--- src/rtl/dmem_pkg.sv ---
// Shared encodings for the MA-stage data-memory front end.
package dmem_pkg;

    localparam logic [1:0] SZ_BYTE = 2'd0;
    localparam logic [1:0] SZ_HALF = 2'd1;
    localparam logic [1:0] SZ_WORD = 2'd2;

    localparam logic [1:0] IDLE = 2'd0;
    localparam logic [1:0] RESP = 2'd1;
    localparam logic [1:0] HOLD = 2'd2;

    typedef struct packed {
        logic       we;
        logic [1:0] size;
        logic       uns;
        logic [1:0] off;
        logic       err;
    } ma_stage_t;

    // Size 3 falls through to the word rule.
    function automatic logic misaligned(
        input logic [1:0] size,
        input logic [1:0] off
    );
        if (size == SZ_BYTE) return 1'b0;
        if (size == SZ_HALF) return off[0];
        return off != 2'b00;
    endfunction

endpackage

--- src/rtl/dmem_access_ctrl_if.sv ---
// Request/response handshake bundle between the MA stage and the
// data-memory front end.
interface dmem_access_ctrl_if;

    logic        req_valid;
    logic        req_ready;
    logic        req_we;
    logic [1:0]  req_size;
    logic        req_unsigned;
    logic [31:0] req_addr;
    logic [31:0] req_wdata;
    logic        rsp_valid;
    logic        rsp_ready;
    logic [31:0] rsp_rdata;
    logic        rsp_err;

    modport master (
        output req_valid, req_we, req_size, req_unsigned,
        output req_addr, req_wdata, rsp_ready,
        input  req_ready, rsp_valid, rsp_rdata, rsp_err
    );

    modport slave (
        input  req_valid, req_we, req_size, req_unsigned,
        input  req_addr, req_wdata, rsp_ready,
        output req_ready, rsp_valid, rsp_rdata, rsp_err
    );

endinterface

--- src/rtl/dmem_load_align.sv ---
// Selects the addressed lane of a RAM word and sign/zero-extends it.
module dmem_load_align
    import dmem_pkg::*;
(
    input  logic [31:0] rdata,
    input  logic [1:0]  size,
    input  logic        uns,
    input  logic [1:0]  off,
    output logic [31:0] result
);

    logic [7:0]  lane_b;
    logic [15:0] lane_h;

    always_comb begin
        lane_b = rdata[{off, 3'b000} +: 8];
        lane_h = off[1] ? rdata[31:16] : rdata[15:0];
        unique case (size)
            SZ_BYTE: result = {{24{lane_b[7] & ~uns}}, lane_b};
            SZ_HALF: result = {{16{lane_h[15] & ~uns}}, lane_h};
            default: result = rdata;
        endcase
    end

endmodule

--- src/rtl/dmem_access_ctrl.sv ---
// MA-stage load/store front end for a byte-enabled 1R/1W data RAM
// with a registered read address.
module dmem_access_ctrl
    import dmem_pkg::*;
#(
    parameter int DRWIDTH = 12
) (
    input  logic               clk,
    input  logic               rst_n,
    dmem_access_ctrl_if.slave  bus,
    output logic [DRWIDTH-1:0] ram_radr,
    input  logic [31:0]        ram_rdata,
    output logic [DRWIDTH-1:0] ram_wadr,
    output logic [31:0]        ram_wdata,
    output logic [3:0]         ram_wen
);

    logic [1:0]  state;
    logic [1:0]  state_nxt;
    ma_stage_t   stg;
    logic [31:0] hold;
    logic        accept;
    logic        err_new;
    logic [1:0]  off;
    logic [31:0] ld_data;
    logic [31:0] rsp_data;
    logic        unused_addr;

    assign off         = bus.req_addr[1:0];
    assign unused_addr = ^bus.req_addr[31:DRWIDTH+2];
    assign err_new     = misaligned(bus.req_size, off);

    assign bus.rsp_valid = state != IDLE;
    assign bus.req_ready = (state == IDLE) |
                           (bus.rsp_valid & bus.rsp_ready);
    assign accept        = bus.req_valid & bus.req_ready;

    assign ram_radr = bus.req_addr[DRWIDTH+1:2];
    assign ram_wadr = bus.req_addr[DRWIDTH+1:2];

    // Writes are gated by rst_n so a reset never leaves a stray write.
    always_comb begin
        ram_wen   = 4'b0000;
        ram_wdata = bus.req_wdata;
        unique case (bus.req_size)
            SZ_BYTE: ram_wdata = {4{bus.req_wdata[7:0]}};
            SZ_HALF: ram_wdata = {2{bus.req_wdata[15:0]}};
            default: ;
        endcase
        if (accept & bus.req_we & ~err_new & rst_n) begin
            unique case (bus.req_size)
                SZ_BYTE: ram_wen = 4'b0001 << off;
                SZ_HALF: ram_wen = 4'b0011 << off;
                default: ram_wen = 4'b1111;
            endcase
        end
    end

    dmem_load_align u_align (
        .rdata  (ram_rdata),
        .size   (stg.size),
        .uns    (stg.uns),
        .off    (stg.off),
        .result (ld_data)
    );

    always_comb begin
        rsp_data = 32'h0;
        if (state == HOLD)
            rsp_data = hold;
        else if (state == RESP && !stg.we && !stg.err)
            rsp_data = ld_data;
    end

    assign bus.rsp_rdata = rsp_data;
    assign bus.rsp_err   = stg.err & bus.rsp_valid;

    always_comb begin
        state_nxt = state;
        unique case (state)
            IDLE: if (accept) state_nxt = RESP;
            RESP, HOLD: begin
                if (!bus.rsp_ready) state_nxt = HOLD;
                else if (accept)    state_nxt = RESP;
                else                state_nxt = IDLE;
            end
            default: state_nxt = IDLE;
        endcase
    end

    always_ff @(posedge clk or negedge rst_n) begin
        if (!rst_n) begin
            state <= IDLE;
            stg   <= '0;
            hold  <= 32'h0;
        end else begin
            state <= state_nxt;
            if (accept) begin
                stg.we   <= bus.req_we;
                stg.size <= bus.req_size;
                stg.uns  <= bus.req_unsigned;
                stg.off  <= off;
                stg.err  <= err_new;
            end
            if (state == RESP && !bus.rsp_ready)
                hold <= rsp_data;
        end
    end

endmodule
--- src/flat_wrapper.sv ---
// flat-port wrapper written by rule: the top's interface ports become plain ports
module dmem_access_ctrl_flat import dmem_pkg::*;
#(
    parameter int DRWIDTH = 12
)
  (clk, rst_n, ram_radr, ram_rdata, ram_wadr, ram_wdata, ram_wen, bus_req_valid, bus_req_we, bus_req_size, bus_req_unsigned, bus_req_addr, bus_req_wdata, bus_rsp_ready, bus_req_ready, bus_rsp_valid, bus_rsp_rdata, bus_rsp_err);
  dmem_access_ctrl_if bus_i ();
  input  logic clk;
  input  logic rst_n;
  output logic [DRWIDTH-1:0] ram_radr;
  input  logic [31:0] ram_rdata;
  output logic [DRWIDTH-1:0] ram_wadr;
  output logic [31:0] ram_wdata;
  output logic [3:0] ram_wen;
  input wire logic [$bits(bus_i.req_valid)-1:0] bus_req_valid;
  input wire logic [$bits(bus_i.req_we)-1:0] bus_req_we;
  input wire logic [$bits(bus_i.req_size)-1:0] bus_req_size;
  input wire logic [$bits(bus_i.req_unsigned)-1:0] bus_req_unsigned;
  input wire logic [$bits(bus_i.req_addr)-1:0] bus_req_addr;
  input wire logic [$bits(bus_i.req_wdata)-1:0] bus_req_wdata;
  input wire logic [$bits(bus_i.rsp_ready)-1:0] bus_rsp_ready;
  output wire logic [$bits(bus_i.req_ready)-1:0] bus_req_ready;
  output wire logic [$bits(bus_i.rsp_valid)-1:0] bus_rsp_valid;
  output wire logic [$bits(bus_i.rsp_rdata)-1:0] bus_rsp_rdata;
  output wire logic [$bits(bus_i.rsp_err)-1:0] bus_rsp_err;
  assign bus_i.req_valid = bus_req_valid;
  assign bus_i.req_we = bus_req_we;
  assign bus_i.req_size = bus_req_size;
  assign bus_i.req_unsigned = bus_req_unsigned;
  assign bus_i.req_addr = bus_req_addr;
  assign bus_i.req_wdata = bus_req_wdata;
  assign bus_i.rsp_ready = bus_rsp_ready;
  assign bus_req_ready = bus_i.req_ready;
  assign bus_rsp_valid = bus_i.rsp_valid;
  assign bus_rsp_rdata = bus_i.rsp_rdata;
  assign bus_rsp_err = bus_i.rsp_err;
  dmem_access_ctrl #(.DRWIDTH(DRWIDTH)) u_core (.clk(clk), .rst_n(rst_n), .bus(bus_i), .ram_radr(ram_radr), .ram_rdata(ram_rdata), .ram_wadr(ram_wadr), .ram_wdata(ram_wdata), .ram_wen(ram_wen));
endmodule
--- config.mk ---
export PLATFORM = asap7
export DESIGN_NAME = dmem_access_ctrl_flat
export DESIGN_NICKNAME = d
export VERILOG_FILES = /design/src/rtl/dmem_pkg.sv /design/src/rtl/dmem_access_ctrl_if.sv /design/src/rtl/dmem_load_align.sv /design/src/rtl/dmem_access_ctrl.sv /design/src/flat_wrapper.sv
export SDC_FILE = /design/constraint.sdc
export NUM_CORES = 1
export LEC_CHECK = 0
export BUFFER_PORTS_ARGS = -buffer_cell BUFx4_ASAP7_75t_R
export CORE_ASPECT_RATIO = 1.2
export CORE_MARGIN = 1.2
export CORE_UTILIZATION = 40
export CORNER = BC
export DETAILED_ROUTE_END_ITERATION = 7
export HOLD_SLACK_MARGIN = 3.0
export PLACE_DENSITY = 0.71
export SYNTH_ARGS = -nofsm -noshare
export SYNTH_HDL_FRONTEND = slang
export SYNTH_SLANG_ARGS = --single-unit
--- constraint.sdc ---
# times in ps, capacitances in fF
create_clock -name clk -period 208 [get_ports clk]
set_input_delay 41.6 -clock clk [delete_from_list [all_inputs] [get_ports clk]]
set_output_delay 41.6 -clock clk [all_outputs]
set_load 5 [all_outputs]
--- asap7_excerpts/config.mk ---
# Some lines of asap7/config.mk
# A value set with ?= is a default, which the design's own settings replace.
export DONT_USE_CELLS          = *x1p*_ASAP7* *xp*_ASAP7*
export DONT_USE_CELLS          += SDF* ICG*
export IO_PLACER_H             ?= M4
export IO_PLACER_V             ?= M5
export MIN_ROUTING_LAYER       ?= M2
export MIN_CLK_ROUTING_LAYER   ?= M4
export MAX_ROUTING_LAYER       ?= M7
--- asap7_excerpts/tech.lef ---
# Some lines of asap7/lef/asap7_tech_1x_201209.lef
LAYER M1
  TYPE ROUTING ;
  DIRECTION VERTICAL ;
  PITCH 0.036 ;
  WIDTH 0.018 ;
END M1
LAYER M2
  TYPE ROUTING ;
  DIRECTION HORIZONTAL ;
  WIDTH 0.018 ;
  PITCH 0.045 0.036 ;
END M2
LAYER M3
  TYPE ROUTING ;
  DIRECTION VERTICAL ;
  PITCH 0.036 ;
  WIDTH 0.018 ;
END M3
LAYER M4
  TYPE ROUTING ;
  DIRECTION HORIZONTAL ;
  PITCH 0.048 ;
  WIDTH 0.024 ;
END M4
LAYER M5
  TYPE ROUTING ;
  DIRECTION VERTICAL ;
  PITCH 0.048 ;
  WIDTH 0.024 ;
END M5
LAYER M6
  TYPE ROUTING ;
  DIRECTION HORIZONTAL ;
  PITCH 0.064 ;
  WIDTH 0.032 ;
END M6
LAYER M7
  TYPE ROUTING ;
  DIRECTION VERTICAL ;
  PITCH 0.064 ;
  WIDTH 0.032 ;
  TYPE ROUTING ;
  DIRECTION VERTICAL ;
END M7
# Some lines of asap7/lef/asap7sc7p5t_28_R_1x_220121a.lef
SITE asap7sc7p5t
  CLASS CORE ;
  SIZE 0.054 BY 0.270 ;
END asap7sc7p5t
--- asap7_excerpts/setRC.tcl ---
# Some lines of asap7/setRC.tcl
# Resistance in kohm and capacitance in fF, per um of wire. Final timing uses extracted values instead.
set_layer_rc -layer M2 -resistance 4.62311E-02 -capacitance 1.84542E-01
set_layer_rc -layer M3 -resistance 3.63251E-02 -capacitance 1.53955E-01
set_layer_rc -layer M4 -resistance 2.03083E-02 -capacitance 1.89434E-01
set_layer_rc -layer M5 -resistance 1.93005E-02 -capacitance 1.71593E-01
set_layer_rc -layer M6 -resistance 1.18619E-02 -capacitance 1.76146E-01
set_layer_rc -layer M7 -resistance 1.25311E-02 -capacitance 1.47030E-01
set_wire_rc -signal -resistance 3.23151E-02 -capacitance 1.73323E-01
set_wire_rc -clock -resistance 5.13971E-02 -capacitance 1.44549E-01
--- asap7_excerpts/cells.lib ---
/* Parts of the Liberty data used for synthesis and timing (excerpt, values as in the source).
   Cells: for some kinds of gate, the type with the most total area after synthesis (run 1). Some
   cells of the worst setup path after layout (run 1) are included. Delay tables are given for some
   arcs of that path, cut to the rows and columns near its slews and loads. Where several tables fit
   an arc's edges, the slowest sets its delay; tables that set no delay on this path are left out.
   Further tables are examples, with their first few index points only. All files have the units and
   conditions of the first. Everything else is left out. */
/* asap7/lib/NLDM/asap7sc7p5t_AO_RVT_FF_nldm_211120.lib.gz */
library (asap7sc7p5t_AO_RVT_FF_nldm_211120) {
  delay_model : table_lookup;
  capacitive_load_unit (1,ff);
  leakage_power_unit : "1pW";
  time_unit : "1ps";
  voltage_unit : "1V";
  input_threshold_pct_fall : 50;
  input_threshold_pct_rise : 50;
  nom_temperature : 0;
  nom_voltage : 0.77;
  output_threshold_pct_fall : 50;
  output_threshold_pct_rise : 50;
  slew_lower_threshold_pct_fall : 10;
  slew_lower_threshold_pct_rise : 10;
  slew_upper_threshold_pct_fall : 90;
  slew_upper_threshold_pct_rise : 90;
  operating_conditions (PVT_0P77V_0C) {
    process : 1;
    temperature : 0;
    voltage : 0.77;
  }
  lu_table_template (delay_template_7x7_x1) {
    variable_1 : input_net_transition;
    variable_2 : total_output_net_capacitance;
  }
  power_lut_template (power_template_7x7_x1) {
    variable_1 : input_transition_time;
    variable_2 : total_output_net_capacitance;
  }
  cell (AO21x1_ASAP7_75t_R) {
    area : 0.08748;
    leakage_power () {
      value : 82.0151;
    }
    pin (Y) {
      direction : output;
      function : "(A1 * A2) + (B)";
      internal_power () {
        related_pin : "B";
        when : "(!A1 * !A2)";
        rise_power (power_template_7x7_x1) {
          index_1 ("5, 10, 20");
          index_2 ("0.72, 1.44, 2.88");
          values ( \
            "0.124563, 0.130423, 0.135505", \
            "0.118582, 0.123404, 0.128664", \
            "0.11508, 0.119451, 0.125006" \
          );
        }
      }
    }
    pin (A1) {
      direction : input;
      capacitance : 0.620008;
    }
    pin (A2) {
      direction : input;
      capacitance : 0.634173;
    }
    pin (B) {
      direction : input;
      capacitance : 0.634463;
    }
  }
  cell (AO221x2_ASAP7_75t_R) {
    area : 0.16038;
    pin (Y) {
      direction : output;
      function : "(A1 * A2) + (B1 * B2) + (C)";
      timing () {
        related_pin : "C";
        timing_sense : positive_unate;
        timing_type : combinational;
        when : "(A1 * !A2 * !B1 * !B2)";
        cell_rise (delay_template_7x7_x1) {
          index_1 ("20, 40");
          index_2 ("1.44, 2.88");
          values ( \
            "20.392, 22.8311", \
            "25.2008, 27.6933" \
          );
        }
      }
    }
    pin (A1) {
      direction : input;
      capacitance : 0.523944;
    }
    pin (A2) {
      direction : input;
      capacitance : 0.489429;
    }
    pin (B1) {
      direction : input;
      capacitance : 0.570629;
    }
    pin (B2) {
      direction : input;
      capacitance : 0.537131;
    }
    pin (C) {
      direction : input;
      capacitance : 0.533998;
    }
  }
  cell (AO22x2_ASAP7_75t_R) {
    area : 0.1458;
    pin (Y) {
      direction : output;
      function : "(A1 * A2) + (B1 * B2)";
      timing () {
        related_pin : "A1";
        timing_sense : positive_unate;
        timing_type : combinational;
        when : "(A2 * !B1 * B2)";
        cell_rise (delay_template_7x7_x1) {
          index_1 ("10, 20, 40");
          index_2 ("1.44, 2.88");
          values ( \
            "17.5691, 20.2243", \
            "19.4529, 22.1206", \
            "22.4224, 25.1452" \
          );
        }
      }
    }
    pin (A1) {
      direction : input;
      capacitance : 0.572704;
    }
    pin (A2) {
      direction : input;
      capacitance : 0.622443;
    }
    pin (B1) {
      direction : input;
      capacitance : 0.609381;
    }
    pin (B2) {
      direction : input;
      capacitance : 0.648766;
    }
  }
}
/* asap7/lib/NLDM/asap7sc7p5t_INVBUF_RVT_FF_nldm_220122.lib.gz */
library (asap7sc7p5t_INVBUF_RVT_FF_nldm_211120) {
  lu_table_template (delay_template_7x7_x1) {
    variable_1 : input_net_transition;
    variable_2 : total_output_net_capacitance;
  }
  cell (BUFx2_ASAP7_75t_R) {
    area : 0.0729;
    leakage_power () {
      value : 86.9786;
    }
    pin (Y) {
      direction : output;
      function : "A";
    }
    pin (A) {
      direction : input;
      capacitance : 0.577042;
    }
  }
  cell (BUFx6f_ASAP7_75t_R) {
    area : 0.1458;
    pin (Y) {
      direction : output;
      function : "A";
      timing () {
        related_pin : "A";
        timing_sense : positive_unate;
        timing_type : combinational;
        cell_rise (delay_template_7x7_x1) {
          index_1 ("10, 20, 40");
          index_2 ("2.88, 5.76, 11.52, 23.04");
          values ( \
            "12.7552, 14.4453, 17.3573, 22.7503", \
            "15.2904, 17.0001, 19.9247, 25.3504", \
            "18.7636, 20.5212, 23.5191, 28.9429" \
          );
        }
      }
    }
    pin (A) {
      direction : input;
      capacitance : 1.33316;
    }
  }
}
/* asap7/lib/NLDM/asap7sc7p5t_OA_RVT_FF_nldm_211120.lib.gz */
library (asap7sc7p5t_OA_RVT_FF_nldm_211120) {
  cell (OA21x2_ASAP7_75t_R) {
    area : 0.10206;
    leakage_power () {
      value : 118.393;
    }
    pin (Y) {
      direction : output;
      function : "(A1 * B) + (A2 * B)";
    }
    pin (A1) {
      direction : input;
      capacitance : 0.618357;
    }
    pin (A2) {
      direction : input;
      capacitance : 0.64849;
    }
    pin (B) {
      direction : input;
      capacitance : 0.636321;
    }
  }
}
/* asap7/lib/NLDM/asap7sc7p5t_SIMPLE_RVT_FF_nldm_211120.lib.gz */
library (asap7sc7p5t_SIMPLE_RVT_FF_nldm_250407) {
  lu_table_template (delay_template_7x7) {
    variable_1 : input_net_transition;
    variable_2 : total_output_net_capacitance;
  }
  cell (AND2x2_ASAP7_75t_R) {
    area : 0.08748;
    cell_leakage_power : 91.3895;
    leakage_power () {
      value : 91.3895;
    }
    pin (Y) {
      direction : output;
      function : "(A * B)";
    }
    pin (A) {
      direction : input;
      capacitance : 0.565527;
    }
    pin (B) {
      direction : input;
      capacitance : 0.577011;
    }
  }
  cell (AND2x4_ASAP7_75t_R) {
    area : 0.1458;
    pin (Y) {
      direction : output;
      function : "(A * B)";
      timing () {
        related_pin : "B";
        timing_sense : positive_unate;
        timing_type : combinational;
        cell_rise (delay_template_7x7) {
          index_1 ("10, 20, 40");
          index_2 ("2.88, 5.76");
          values ( \
            "15.5063, 17.9984", \
            "18.0845, 20.5913", \
            "21.4356, 23.9774" \
          );
        }
      }
    }
    pin (A) {
      direction : input;
      capacitance : 1.12829;
    }
    pin (B) {
      direction : input;
      capacitance : 1.0873;
    }
  }
  cell (AND4x2_ASAP7_75t_R) {
    area : 0.11664;
    pin (Y) {
      direction : output;
      function : "(A * B * C * D)";
      timing () {
        related_pin : "B";
        timing_sense : positive_unate;
        timing_type : combinational;
        cell_rise (delay_template_7x7) {
          index_1 ("5, 10, 20, 40");
          index_2 ("5.76, 11.52");
          values ( \
            "33.6849, 42.6622", \
            "34.6245, 43.6034", \
            "36.6259, 45.605", \
            "40.4947, 49.5146" \
          );
        }
      }
    }
    pin (A) {
      direction : input;
      capacitance : 0.656848;
    }
    pin (B) {
      direction : input;
      capacitance : 0.613642;
    }
    pin (C) {
      direction : input;
      capacitance : 0.611367;
    }
    pin (D) {
      direction : input;
      capacitance : 0.629098;
    }
  }
}
/* asap7/lib/NLDM/asap7sc7p5t_SEQ_RVT_FF_nldm_220123.lib */
library (asap7sc7p5t_SEQ_RVT_FF_nldm_220123) {
  lu_table_template (delay_template_7x7) {
    variable_1 : input_net_transition;
    variable_2 : total_output_net_capacitance;
  }
  power_lut_template (passive_power_template_7x1) {
    variable_1 : input_transition_time;
  }
  cell (DFFASRHQNx1_ASAP7_75t_R) {
    area : 0.37908;
    leakage_power () {
      value : 190.671;
    }
    pin (QN) {
      direction : output;
      function : "IQN";
      timing () {
        related_pin : "CLK";
        timing_sense : non_unate;
        timing_type : rising_edge;
        cell_rise (delay_template_7x7) {
          index_1 ("10, 20");
          index_2 ("0.72, 1.44, 2.88, 5.76");
          values ( \
            "38.459, 42.001, 47.8334, 57.5094", \
            "41.1668, 44.7092, 50.5411, 60.2201" \
          );
        }
      }
    }
    pin (CLK) {
      direction : input;
      capacitance : 0.503152;
      internal_power () {
        when : "(!D * !RESETN * !SETN * !QN)";
        rise_power (passive_power_template_7x1) {
          index_1 ("5, 10");
          values ( \
            "0.3345, 0.32966" \
          );
        }
      }
    }
    pin (D) {
      direction : input;
      capacitance : 0.623429;
    }
    pin (RESETN) {
      direction : input;
      capacitance : 0.802909;
    }
    pin (SETN) {
      direction : input;
      capacitance : 1.16446;
    }
    ff (IQN,IQNN) {
      clear : "!SETN";
      clocked_on : "CLK";
      next_state : "!D";
      preset : "!RESETN";
    }
  }
}
# == After elaboration in Yosys (flattened, before gate mapping) ==
# Index checks and enable logic that the tools add are counted.
# word_totals
register_bits,41
out_inout_bits,95
word_cells,56
# op_classes
n_eq_ne,5
shifts,3
bitwise,11
mux,18
n_reduce_logical,12
# ops
op,n
case mux 32 bit (2 select lines),2
two-way mux 32 bit,2
variable part select 32 x 6 -> 8 bit,1
two-way mux 16 bit,1
AND 1 bit,8
two-way mux 1 bit,8
case mux 4 bit (2 select lines),1
== test 2 x 1 -> 1 bit (second input constant),3
zero test 2 bit,3
two-way mux 2 bit,2
two-way mux 4 bit,1
case mux 2 bit (2 select lines),1
nonzero test 2 bit,2
left shift 1 x 2 -> 4 bit (first input constant),1
left shift 2 x 2 -> 4 bit (first input constant),1
logical AND 1 bit,3
zero test 1 bit,3
== test 2 bit (second input constant),1
!= test 2 x 1 -> 1 bit (second input constant),1
NOT 1 bit,2
OR reduction 2 bit,1
bitwise OR 1 bit,1

# == Depth between registers and ports, before layout ==
# Gate-level depths: netlist (run 1).
# depth
word_depth,9
mapped_depth,7

# == Modules after synthesis ==
# Synthesis (run 1) repeated with hierarchy kept, for this count alone.
# hier_totals
hier_cells,483
area_unflattened_um2,55.739
# by_module_without_submodules
mod,area_each_um2,cells_each,instances
dmem_access_ctrl,45.533,384,1
dmem_load_align,10.206,99,1

# == Least setup slack after synthesis (run 1) ==
# No wires, ideal clock.
# synth_path
path_kind,register to output
startpoint,register u_core.state[0]
endpoint,output port bus_rsp_rdata[21]
slack_ps,-15.7
t_required_ps,166.4
path_stages_with_launch,8
arrival_ps,182.1
path_cell_list,DFFASRHQNx1 > BUFx6f > INVx2 > AND4x2 > BUFx4f > AND4x2 > BUFx6f > AO221x2
# synth_between
elab_chain_cells,5
# synth_lines
item,line_no,rtl
"start, declared",dmem_access_ctrl.sv:18,logic [1:0] state;
"start signal, assigned",dmem_access_ctrl.sv:97,state <= state_nxt;
== test 2 x 1 -> 1 bit,dmem_access_ctrl.sv:71,else if (state == RESP && !stg.we && !stg.err)
logical AND 1 bit (2 in series),dmem_access_ctrl.sv:71,
two-way mux 32 bit,dmem_access_ctrl.sv:71,
two-way mux 32 bit (*),dmem_access_ctrl.sv:69,if (state == HOLD)
"end, declared",flat_wrapper.sv:24,output wire logic [$bits(bus_i.rsp_rdata)-1:0] bus_rsp_rdata;
# Mark *: on every way between the ends. The rest lies on a longest branch, timed or not.

# == Worst setup path in the final report (run 1) ==
# layout_path
startpoint,"register, netlist name u_core.stg[2]"
endpoint,output port bus_rsp_rdata[29]
# layout_between
elab_chain_cells,5
# layout_lines
item,line_no,rtl
variable part select 32 x 6 -> 8 bit or two-way mux 16 bit (tied branches),"dmem_load_align.sv:16, dmem_load_align.sv:17",
AND 1 bit (on tied branches),"dmem_load_align.sv:19, dmem_load_align.sv:20",
case mux 32 bit (2 select lines) (*),dmem_load_align.sv:18,unique case (size)
two-way mux 32 bit (*),dmem_access_ctrl.sv:71,
two-way mux 32 bit (*),dmem_access_ctrl.sv:69,
# Marks and branches as above.

# == The excerpt's cells in the synthesized netlist (run 1) ==
# synth_cell_usage
cell_type,n,total_area_um2
DFFASRHQNx1,41,15.542
AO21x1,59,5.161
AND2x2,45,3.937
BUFx2,54,3.937
AO221x2,15,2.406
OA21x2,19,1.939
BUFx6f,3,0.437
AND4x2,3,0.350
AND2x4,1,0.146
types not in the excerpt (23),188,17.583
all cells,428,51.438

# == Worst setup path after layout (run 1), arc by arc ==
# With extracted wires. A load is pins plus wire; the timer also models wire resistance, so a delay can differ from the table's value at that load.
# layout_launch
path_kind,register to output
launch_clk_at_ps,41.8
# layout_path_arcs
cell_type,pins,edge_in_out,wire_delay_in_ps,in_slew_ps,fanout,output_load_fF,arc_delay_ps,out_arrival_ps
DFFASRHQNx1,CLK to QN,rise to rise,0.0,16.9,1,1.46,43.9,85.7
BUFx6f,A to Y,rise to rise,0.1,18.4,5,10.26,18.1,103.9
AND2x4,B to Y,rise to rise,1.6,15.8,2,1.60,15.9,121.3
AO21x1,B to Y,rise to rise,0.1,6.5,2,1.47,12.9,134.4
AO22x2,A1 to Y,rise to rise,0.1,12.1,3,2.71,20.2,154.8
AND4x2,B to Y,rise to rise,0.2,12.9,8,6.37,35.3,190.3
AO221x2,C to Y,rise to rise,2.2,29.4,1,1.43,22.6,215.1
BUFx6f,A to Y,rise to rise,0.1,11.2,1,5.37,14.2,229.3
# layout_path_end
arrival_ps,230.2
t_required_ps,166.4
slack_ps,-63.8

==> summary.md, run 1 <==
| Metric | Value |
|---|---|
| FP Rows | 45 |
| Non-Filler Cell Area, Final | ~75 um^2 |
| Synth cell types | 32 |
| Setup violators final | between 40 and 50 |
| Root Driver | BUFx4 |
| Post-place instance area | 70.55 um^2 |
| Slew headroom | slightly below 70% |
| Sequential Power Share | 23.8% |
| Sequential area share after synthesis | 30.22% |
| Final hold vios | 0 |
| Wirelength per Cell | 2.160 um |
| Chip width | 12.75 um |
| Final HPWL DP | approximately 1200 um |
| Net count, final | approximately 700 |
| First-pass GRT wire length | 2354 um |
| Share of cells above drive strength 1 | a little over half |
| Post-Syn Instances | 428 |
| Io pins | 199 |
| Footprint of the multi-input gates | around 30 um^2 |
| Initial DRT Pass Iterations | 4 |
| Synth warnings | 1 |
| Max-Cap Viols | 0 |
| VDD IR-drop max | a little under 5 mV |
| Ant. Diodes | 0 |
| Synth Register Bits | between 40 and 50 |
| Min-delay worst type | in2reg |
| Fill cell count | 684 |
| Slew Limit Fails | 0 |
| Setup ws final | -63.75 ps |
| Vias in the first global route | 4677 |
| Routed wl M4 | around 210 um |
| Total wire length | 1514 um |
| Die ar. | around 190 um^2 |
| Final critical-path required period | 271.8 ps |
| Place WS | -29.19 ps |
| Worst EP required | 166 ps |
| GR Util All Layers | 9.455% |
| FF/Latch Area | about 16 um^2 |
| Die Y | 14.82 um |
| PortBufs | 144 |
| Initial core utilization | ~41% |
| CP Max Fanout | 8 |
| Antenna Nets Post-Route | 0 |
| Commonest non-fill, non-tap cell in the layout | BUFx4 |
| Crit path from | u_core.stg[2]$_DFFE_PN0P_ |
| Period utilization | 130.7% |
| CTS sink cnt | 41 |
| Largest net degree at the start of global routing | 42 |
| Cts bufs inserted | 5 |
| Reg-to-reg startpoint | u_core.state[0]$_DFFE_PN0P_ |
| Nature of the critical path startpoint | register |
| RSZ-0062 raised after global routing | yes |
| Sw frac | between 30% and 40% |
| Clock skew | 2.507 ps |
| Worst EP arrival | roughly 230 ps |
| P_int | between 600 and 700 uW |
| GR Overflow Total | 0 |
| Clk slew on worst S/H paths | around 17 ps |
| Leakage | 0.04912 uW |
| Crit path kind | reg2out |
| Post-synthesis cell area | around 51 um^2 |
| M2 Wirelength | about 480 um |
| CTS tree | done |
| Logic pwr share | 59.1% |
| Violated checks | negative setup slack |
| DR WL M3 | 734 um |
| CTS max path bufs | 2 |
| Clock Latency Late Sink | 42 ps |
| Switch Pwr | around 390 uW |
| Power Density | 13220 nW/um^2 |
| Crit. End Element | output port |
| Syn avg cell area | approximately 0.12 um^2 |
| Clock power frac | 17.0% |
| Vias per cell | 6.936 |
| Total number of vias | 4862 |
| Commonest cells after routing, fill and taps aside | 110 x BUFx4, 59 x AO21x1, 52 x BUFx6f, 41 x DFFASRHQNx1, 41 x TIEHIx1 |
| CORE AREA | roughly 120 um^2 |
| Final GP Congestion | a little over 0.6 |
| H-tree level count | 2 |
| Maximum clock frequency | 3680 MHz |
| Layout area overhead | 46.26% |
| Run status | finished, violations left |
| Hold Startpoint | bus_req_unsigned |
| Least-Margin Pin Slew | a little under 100 ps |
| Residual DRC | 0 |
| 1st-iter DRT viols | 198 |
==> timing repair <==
item                       4_1_cts  5_1_grt
gates cloned                     1        0
setup buffers                    7        2
resized for setup              106        1
pin swaps                       25       10
setup endpoints to repair       51       60
hold buffers                     0        0
==> synth_stat cells (all sizes together) <==
cell       instances  area, um^2
TIEHI              1     0.04374
OA211              1      0.1166
AO22              14       1.837
AND2              46       4.082
OR2               11      0.9623
AO222              3      0.5249
BUF               64       5.016
OAI21              3      0.3499
NAND2              8      0.6998
INV               43       1.910
AO21              59       5.161
AO32              12       1.400
AND3              15       1.327
DFFASRHQN         41       15.54
NOR2              20       1.750
AOI21              2      0.2333
AOI211             1      0.1750
XOR2               1      0.1604
OA21              19       1.939
OAI22              5      0.7290
AND4              15       1.575
AO221             31       4.739
OR3               12       1.050
AND5               1      0.1166
==> per-stage QoR <==
step           total power, uW  setup TNS, ps  util (%)  std cells  hold slack [ps]
2_1_floorplan            611.8         -204.2         -        468            24.70
3_3_place_gp             770.1         -772.4     56.60        685            40.28
3_5_place_dp             774.2         -818.8     56.60        685            40.65
4_1_cts                  994.6          -2028     60.27        700            16.28
5_1_grt                   1024          -2374     60.35        701            14.65
6_report                 994.8          -2109     60.35        701            16.86
==> per-layer routing <==
| metal | global-route usage, % | share of wire [%] |
|---|---|---|
| M7 | 0 | 0 |
| M6 | 0.1016 | 0.066 |
| M5 | 3.873 | 5.9 |
| M4 | 4.918 | 14 |
| M3 | 19.12 | 48 |
| M2 | 18.28 | 31 |
==> power groups by stage <==
stage | Clock, uW | Sequential [uW] | Combinational, uW
2_1_floorplan | 0 | 241 | 371
3_3_place_gp | 0 | 243 | 527
3_5_place_dp | 0 | 243 | 531
4_1_cts | 171 | 237 | 586
5_1_grt | 179 | 238 | 607
6_report | 170 | 237 | 588
==> final cells by class <==
type	count	area share (%)
inverter	43	2.597
clock buffer	8	0.9690
tie	41	2.384
multi-input combinational	280	40.08
timing repair buffer	198	29.83
tap	90	3.488
sequential	41	20.66
==> state kept, by name (all words and copies together), names as in the netlist <==
register      count
u_core.stg        7
u_core.state      2
u_core.hold      32
==> worst paths after layout <==
check / cells past startpoint / slack, ps / to
setup / recovery: 7 / -64 / bus_rsp_rdata[29]
hold / removal: 2 / 17 / u_core.stg[3]$_DFFE_PN0P_
setup reg to reg: 6 / -6 / u_core.hold[23]$_DFFE_PN0P_
hold reg to reg: 1 / 41 / u_core.hold[7]$_DFFE_PN0P_
max in group asynchronous: 2 / 150 / u_core.hold[4]$_DFFE_PN0P_
min in group asynchronous: 2 / 32 / u_core.hold[22]$_DFFE_PN0P_
==> worst max-delay path, stage by stage, from the launching register on <==
cell and delay, ps:
DFFASRHQNx1 44, BUFx6f 18, AND2x4 16, AO21x1 13, AO22x2 20, AND4x2 35, AO221x2 23, BUFx6f 14
==> kinds of logic after synthesis <==
kind of cell | count (synthesis) | synth area share, %
AO/OA/AOI/OAI | 150 | 33.45
AND/OR/NAND/NOR | 128 | 22.48
buffers and inverters | 107 | 13.46
flip-flops | 41 | 30.22
XOR/XNOR | 1 | 0.3118
other | 1 | 0.08503
No activity file was read; power rests on OpenSTA's default activity.
==> run 2, diff against run 1 <==
--- a/config.mk
+++ b/config.mk
@@ -13,6 +13,7 @@
 export DETAILED_ROUTE_END_ITERATION = 7
 export HOLD_SLACK_MARGIN = 3.0
 export PLACE_DENSITY = 0.71
+export SETUP_SLACK_MARGIN = 50.0
 export SYNTH_ARGS = -nofsm -noshare
 export SYNTH_HDL_FRONTEND = slang
 export SYNTH_SLANG_ARGS = --single-unit
==> summary.md, run 2 (synthesis results as in run 1) <==
| Metric | Value |
|---|---|
| Vias in the first global route | 4761 (was 4677) |
| Setup ws final | -66.74 ps (was -63.75 ps) |
| Clock skew | 2.800 ps (was 2.507 ps) |
| Setup violators final | 55 (was 49) |
| CP Max Fanout | 8 (unchanged) |
| Run status | finished, violations left (unchanged) |
| PortBufs | 144 (unchanged) |
| GR Util All Layers | 9.801% (was 9.455%) |
| CTS sink cnt | 41 (unchanged) |
| Power Density | 13080 nW/um^2 (was 13220 nW/um^2) |
| Ant. Diodes | 0 (unchanged) |
| Crit path kind | reg2out (unchanged) |
| Final critical-path required period | 274.7 ps (was 271.8 ps) |
| Commonest non-fill, non-tap cell in the layout | BUFx6f (was BUFx4) |
| Cts bufs inserted | 5 (unchanged) |
| Biggest regs | u_core.hold (32), u_core.stg (7), u_core.state (2) (unchanged) |
| Final hold vios | 0 (unchanged) |
| GR Overflow Total | 0 (unchanged) |
| M3 usage | 20.29% (was 19.12%) |
| VDD IR-drop max | 4.722 mV (was 4.816 mV) |
| Clk slew on worst S/H paths | 18 ps (was 17 ps) |
| Nature of the critical path startpoint | register (unchanged) |
| Root Driver | BUFx4 (unchanged) |
| Slew headroom | 70.18% (was 69.52%) |
| Antenna Nets Post-Route | 0 (unchanged) |
| Busiest grt layer | M3 (unchanged) |
| Total wire length | 1585 um (was 1514 um) |
| Net count, final | 726 (was 714) |
| Worst EP required | 166 ps (about the same) |
| CTS max path bufs | 2 (unchanged) |
| Hold Buf Count CTS | 0 (unchanged) |
| Slew Limit Fails | 0 (unchanged) |
| Reg-to-reg startpoint | u_core.state[0]$_DFFE_PN0P_ (unchanged) |
| FP Rows | 45 (unchanged) |
| Layout area overhead | 55.33% (was 46.26%) |
| Worst EP arrival | 233 ps (was 230 ps) |
| GR Util M4 | 4.959% (was 4.918%) |
| Initial DRT Pass Iterations | 4 (unchanged) |
| Maximum clock frequency | 3640 MHz (was 3680 MHz) |
| Fill cell count | 624 (was 684) |
| 1st-iter DRT viols | 148 (was 198) |
| FF/Latch Area | 15.54 um^2 (unchanged) |
| M2 Use GR | 18.80% (was 18.28%) |
| Least-Margin Pin Slew | 95.43 ps (was 97.54 ps) |
| Io pins | 199 (unchanged) |
| Largest Register | u_core.hold (unchanged) |
| Wirelength per Cell | 2.226 um (was 2.160 um) |
| Min-delay worst type | in2reg (unchanged) |
| Period utilization | 132.1% (was 130.7%) |
| CORE AREA | 124.7 um^2 (unchanged) |
| RSZ-0062 raised after global routing | yes (unchanged) |
| Crit path from | u_core.stg[2]$_DFFE_PN0P_ (unchanged) |
| Die Y | 14.82 um (unchanged) |
| Initial core utilization | 41.26% (unchanged) |
| Commonest cells after routing, fill and taps aside | 80 x BUFx6f, 78 x BUFx4, 57 x AO21x1, 41 x DFFASRHQNx1, 41 x TIEHIx1 (was 110 x BUFx4, 59 x AO21x1, 52 x BUFx6f, 41 x DFFASRHQNx1, 41 x TIEHIx1) |
| Die ar. | 189.0 um^2 (unchanged) |
| Final core utilization | 64.09% (was 60.35%) |
| Clock Latency Late Sink | 42 ps (about the same) |
| Largest net degree at the start of global routing | 42 (unchanged) |
| Max FFs per register | 32 (unchanged) |
| Final Power | 1045 uW (was 994.8 uW) |
| Total number of vias | 4962 (was 4862) |
| Residual DRC | 0 (unchanged) |
| Share of cells above drive strength 1 | 58.68% (was 54.34%) |
| CTS tree | done (unchanged) |
| Crit. End Element | output port (unchanged) |
| Vias per cell | 6.969 (was 6.936) |
| Hold Startpoint | bus_req_unsigned (unchanged) |
| Final GP Congestion | 0.5857 (was 0.6104) |
| Chip width | 12.75 um (unchanged) |
| H-tree level count | 2 (unchanged) |
| Leakage | 0.05484 uW (was 0.04912 uW) |
| Max-Cap Viols | 0 (unchanged) |
| Footprint of the multi-input gates | 31.23 um^2 (was 30.15 um^2) |
| First-pass GRT wire length | 2418 um (was 2354 um) |
| Final HPWL DP | 1194 um (was 1209 um) |
| Violated checks | negative setup slack (unchanged) |
-- run 2: worst paths after layout --
kind | end | slack, ps | cells after the start
setup / recovery | bus_rsp_rdata[26] | -67 | 7
hold / removal | u_core.stg[3]$_DFFE_PN0P_ | 17 | 2
setup reg to reg | u_core.hold[24]$_DFFE_PN0P_ | -15 | 7
hold reg to reg | u_core.hold[7]$_DFFE_PN0P_ | 41 | 1
max in group asynchronous | u_core.hold[2]$_DFFE_PN0P_ | 151 | 2
min in group asynchronous | u_core.hold[25]$_DFFE_PN0P_ | 31 | 2
-- run 2: worst max-delay path, cell delays in order, from the launching register on --
cell and delay (ps):
DFFASRHQNx1 44, BUFx6f 18, AND2x4 16, AO21x1 13, AO22x2 21, AND4x2 37
AO221x2 24, BUFx6f 15
-- run 2: where the power goes --
group | switching, uW | internal, uW
Sequential | 16.0 | 221
Clock | 91.8 | 85.4
Combinational | 290 | 340
Total | 398 | 647
-- run 2: cell type report --
cell class | instances | share of cell area, %
sequential | 41 | 19.45
clock buffer | 7 | 0.9489
timing repair buffer | 210 | 32.32
tie | 41 | 2.245
inverter | 43 | 2.664
tap | 90 | 3.285
multi-input combinational | 280 | 39.09
-- run 2: what timing repair did --
| action | 4_1_cts | 5_1_grt |
|---|---|---|
| gates cloned | 8 | 0 |
| setup buffers | 14 | 3 |
| gates resized for setup | 192 | 31 |
| endpoints found under the setup margin | 103 | 93 |
| pin swaps | 38 | 26 |
-- run 2: per-stage QoR --
step / std cells / instance area, um^2 / hold slack, ps / TNS (ps) / worst slack (ps)
after detailed placement: 680 / 70.45 / 40.37 / -799.6 / -29.76
after CTS: 709 / 78.62 / 17.14 / -2305 / -64.50
after floorplan: 468 / 54.85 / 24.70 / -211.5 / -13.56
final: 712 / 79.90 / 16.74 / -2416 / -66.74
after global routing: 712 / 79.90 / 14.69 / -2704 / -72.77
after global placement: 680 / 70.45 / 40.21 / -736.9 / -27.93
-- run 2: per-layer routing --
metal  share of wire (%)  wire length (um)
M2                    29               466
M5                   5.4                85
M7                     0                 0
M6                     0                 0
M4                    15               232
M3                    50               799
==> run 3, diff against run 2 <==
--- a/config.mk
+++ b/config.mk
@@ -7,9 +7,10 @@
 export LEC_CHECK = 0
 export BUFFER_PORTS_ARGS = -buffer_cell BUFx4_ASAP7_75t_R
 export CORE_ASPECT_RATIO = 1.2
-export CORE_MARGIN = 1.2
+export CORE_MARGIN = 2
 export CORE_UTILIZATION = 40
 export CORNER = BC
+export CTS_BUF_LIST = BUFx8_ASAP7_75t_R
 export DETAILED_ROUTE_END_ITERATION = 7
 export HOLD_SLACK_MARGIN = 3.0
 export PLACE_DENSITY = 0.71
==> summary.md, run 3 (synthesis results as in run 1) <==
| Metric | Value |
|---|---|
| CTS tree | done (unchanged) |
| Reg-to-Reg End | u_core.hold[23]$_DFFE_PN0P_ (was u_core.hold[24]$_DFFE_PN0P_) |
| Post-place instance area | 70.45 um^2 (unchanged) |
| Max-Cap Viols | 0 (unchanged) |
| Share of cells above drive strength 1 | 57.60% (was 58.68%) |
| CTS sink cnt | 41 (unchanged) |
| CTS max path bufs | 2 (unchanged) |
| Post-Layout Cell Count | 715 (was 712) |
| Final critical-path required period | 266.0 ps (was 274.7 ps) |
| Post-placement cell count | 680 (unchanged) |
| Net count, final | 729 (was 726) |
| Io pins | 199 (unchanged) |
| GR Overflow Total | 0 (unchanged) |
| VDD IR-drop max | 5.252 mV (was 4.722 mV) |
| RSZ-0062 raised after global routing | yes (unchanged) |
| Final hold vios | 0 (unchanged) |
| Die ar. | 235.7 um^2 (was 189.0 um^2) |
| Reg-to-reg startpoint | u_core.state[0]$_DFFE_PN0P_ (unchanged) |
| M3 usage | 17.75% (was 20.29%) |
| Commonest non-fill, non-tap cell in the layout | BUFx6f (unchanged) |
| Antenna Nets Post-Route | 0 (unchanged) |
| Final HPWL DP | 1305 um (was 1194 um) |
| Footprint of the multi-input gates | 31.11 um^2 (was 31.23 um^2) |
| Hold depth | 2 (unchanged) |
| Run status | finished, violations left (unchanged) |
| Power Density | 13660 nW/um^2 (was 13080 nW/um^2) |
| PortBufs | 144 (unchanged) |
| Least-Margin Pin Slew | 98.34 ps (was 95.43 ps) |
| Worst EP arrival | 224 ps (was 233 ps) |
| Vias per cell | 6.968 (was 6.969) |
| GR Util M4 | 6.215% (was 4.959%) |
| Ant. Diodes | 0 (unchanged) |
| Min-delay worst type | in2reg (unchanged) |
| Clk slew on worst S/H paths | 12 ps (was 18 ps) |
| Chip width | 14.35 um (was 12.75 um) |
| 1st-iter DRT viols | 138 (was 148) |
| Busiest grt layer | M3 (unchanged) |
| Wirelength per Cell | 2.364 um (was 2.226 um) |
| H-tree level count | 2 (unchanged) |
| Final GP Congestion | 0.5959 (was 0.5857) |
| FF/Latch Area | 15.54 um^2 (unchanged) |
| Largest net degree at the start of global routing | 42 (unchanged) |
| Layout area overhead | 57.60% (was 55.33%) |
| Commonest cells after routing, fill and taps aside | 86 x BUFx6f, 75 x BUFx4, 57 x AO21x1, 41 x DFFASRHQNx1, 41 x TIEHIx1 (was 80 x BUFx6f, 78 x BUFx4, 57 x AO21x1, 41 x DFFASRHQNx1, 41 x TIEHIx1) |
| FP Rows | 45 (unchanged) |
| Initial core utilization | 41.26% (unchanged) |
| Fill cell count | 590 (was 624) |
| Slew headroom | 69.27% (was 70.18%) |
| Max FFs per register | 32 (unchanged) |
| First-pass GRT wire length | 2558 um (was 2418 um) |
| Biggest regs | u_core.hold (32), u_core.stg (7), u_core.state (2) (unchanged) |
| Largest Register | u_core.hold (unchanged) |
| Reg2Reg Depth | 7 (unchanged) |
| Slack of the worst reg-to-reg path | -15 ps (about the same) |
| CP Max Fanout | 8 (unchanged) |
| Root Driver | BUFx8 (was BUFx4) |
| Setup violators final | 52 (was 55) |
| M2 Use GR | 14.00% (was 18.80%) |
| Die Y | 16.42 um (was 14.82 um) |
| Hold Startpoint | bus_req_unsigned (unchanged) |
| Slew Limit Fails | 0 (unchanged) |
| Crit path kind | reg2out (unchanged) |
| CORE AREA | 124.7 um^2 (unchanged) |
| Worst EP required | 166 ps (about the same) |
| Hold Buf Count CTS | 0 (unchanged) |
| GR Util All Layers | 8.448% (was 9.801%) |
| Vias in the first global route | 4816 (was 4761) |
| Total wire length | 1690 um (was 1585 um) |
| Residual DRC | 0 (unchanged) |
| Setup ws final | -58.00 ps (was -66.74 ps) |
| Period utilization | 127.9% (was 132.1%) |
| Crit. End Element | output port (unchanged) |
| Cts bufs inserted | 5 (unchanged) |
| Non-Filler Cell Area, Final | 81.06 um^2 (was 79.90 um^2) |
| Nature of the critical path startpoint | register (unchanged) |
| Clock skew | 1.942 ps (was 2.800 ps) |
| Place WS | -28.89 ps (was -29.76 ps) |
| Clock Latency Late Sink | 37 ps (was 42 ps) |
| Initial DRT Pass Iterations | 4 (unchanged) |
| Maximum clock frequency | 3759 MHz (was 3640 MHz) |
| Total number of vias | 4982 (was 4962) |
| Violated checks | negative setup slack (unchanged) |
| Final core utilization | 65.03% (was 64.09%) |
| Leakage | 0.05570 uW (was 0.05484 uW) |
| Worst Hold End | u_core.stg[3]$_DFFE_PN0P_ (unchanged) |
==> run 3: changes by cell type in the layout (fill, tap and decap cells not counted), moves of 2 or more <==
cell and delta:
AND2x4 -2, AO22x1 +7, BUFx8 +5, BUFx4 -3, BUFx3 -5, BUFx6f +6
AO22x2 -7, BUFx12f +2, AND2x2 +2, BUFx4f -2
==> run 3: how the worst max path moves through the flow <==
stage,start,endpoint,slack [ps],cells past startpoint
floorplan,u_core.state[0]$_DFFE_PN0P_,bus_rsp_rdata[21],-14,7
detailed placement,u_core.stg[2]$_DFFE_PN0P_,bus_rsp_rdata[2],-29,7
global placement,u_core.stg[2]$_DFFE_PN0P_,bus_rsp_rdata[2],-29,7
CTS,u_core.stg[2]$_DFFE_PN0P_,bus_rsp_rdata[26],-57,7
global route,u_core.stg[2]$_DFFE_PN0P_,bus_rsp_rdata[26],-63,7
finish,u_core.stg[2]$_DFFE_PN0P_,bus_rsp_rdata[25],-58,7
==> run 3: layer usage <==
| metal | wire (um) | vias to the layer above | part of all wire, % |
|---|---|---|---|
| M5 | 101 | 14 | 6.0 |
| M1 | - | 1856 | - |
| M2 | 479 | 2617 | 28 |
| M3 | 817 | 385 | 48 |
| M4 | 290 | 110 | 17 |
| M7 | 0 | - | 0 |
| M6 | 1 | 0 | 0.059 |
==> run 3: layout make-up <==
type / instances / area share [%]
Tie cell: 41 / 2.212
Timing Repair Buffer: 213 / 33.00
Sequential cell: 41 / 19.17
Tap cell: 90 / 3.237
Clock inverter: 1 / 0.05396
Inverter: 43 / 2.644
Clock buffer: 6 / 1.295
Multi-Input combinational cell: 280 / 38.38
==> run 3: through the flow <==
step	hold slack, ps	total power (uW)	setup TNS, ps
2_1_floorplan	24.70	620.3	-211.5
3_3_place_gp	40.17	764.3	-744.5
3_5_place_dp	40.86	768.1	-758.9
4_1_cts	22.98	1091	-1990
5_1_grt	22.31	1138	-2306
6_report	23.99	1108	-2046
==> run 3: what timing repair did <==
action / CTS / global route
setup buffers: 16 / 4
pin swaps: 30 / 27
cloned: 8 / 0
resized for setup: 198 / 20
setup endpoints to repair: 103 / 93
==> run 3: power breakdown <==
part | switching [uW] | internal, uW
clock | 96.9 | 131
sequential | 16.2 | 222
combinational | 292 | 349
total | 405 | 703
==> run 3: critical path, cell delays in order, from the launching register on <==
cell,delay [ps]
DFFASRHQNx1,42
BUFx6f,19
AND2x4,15
AO21x1,18
AO22x2,23
AND4x2,21
AO221x2,30
BUFx6f,15
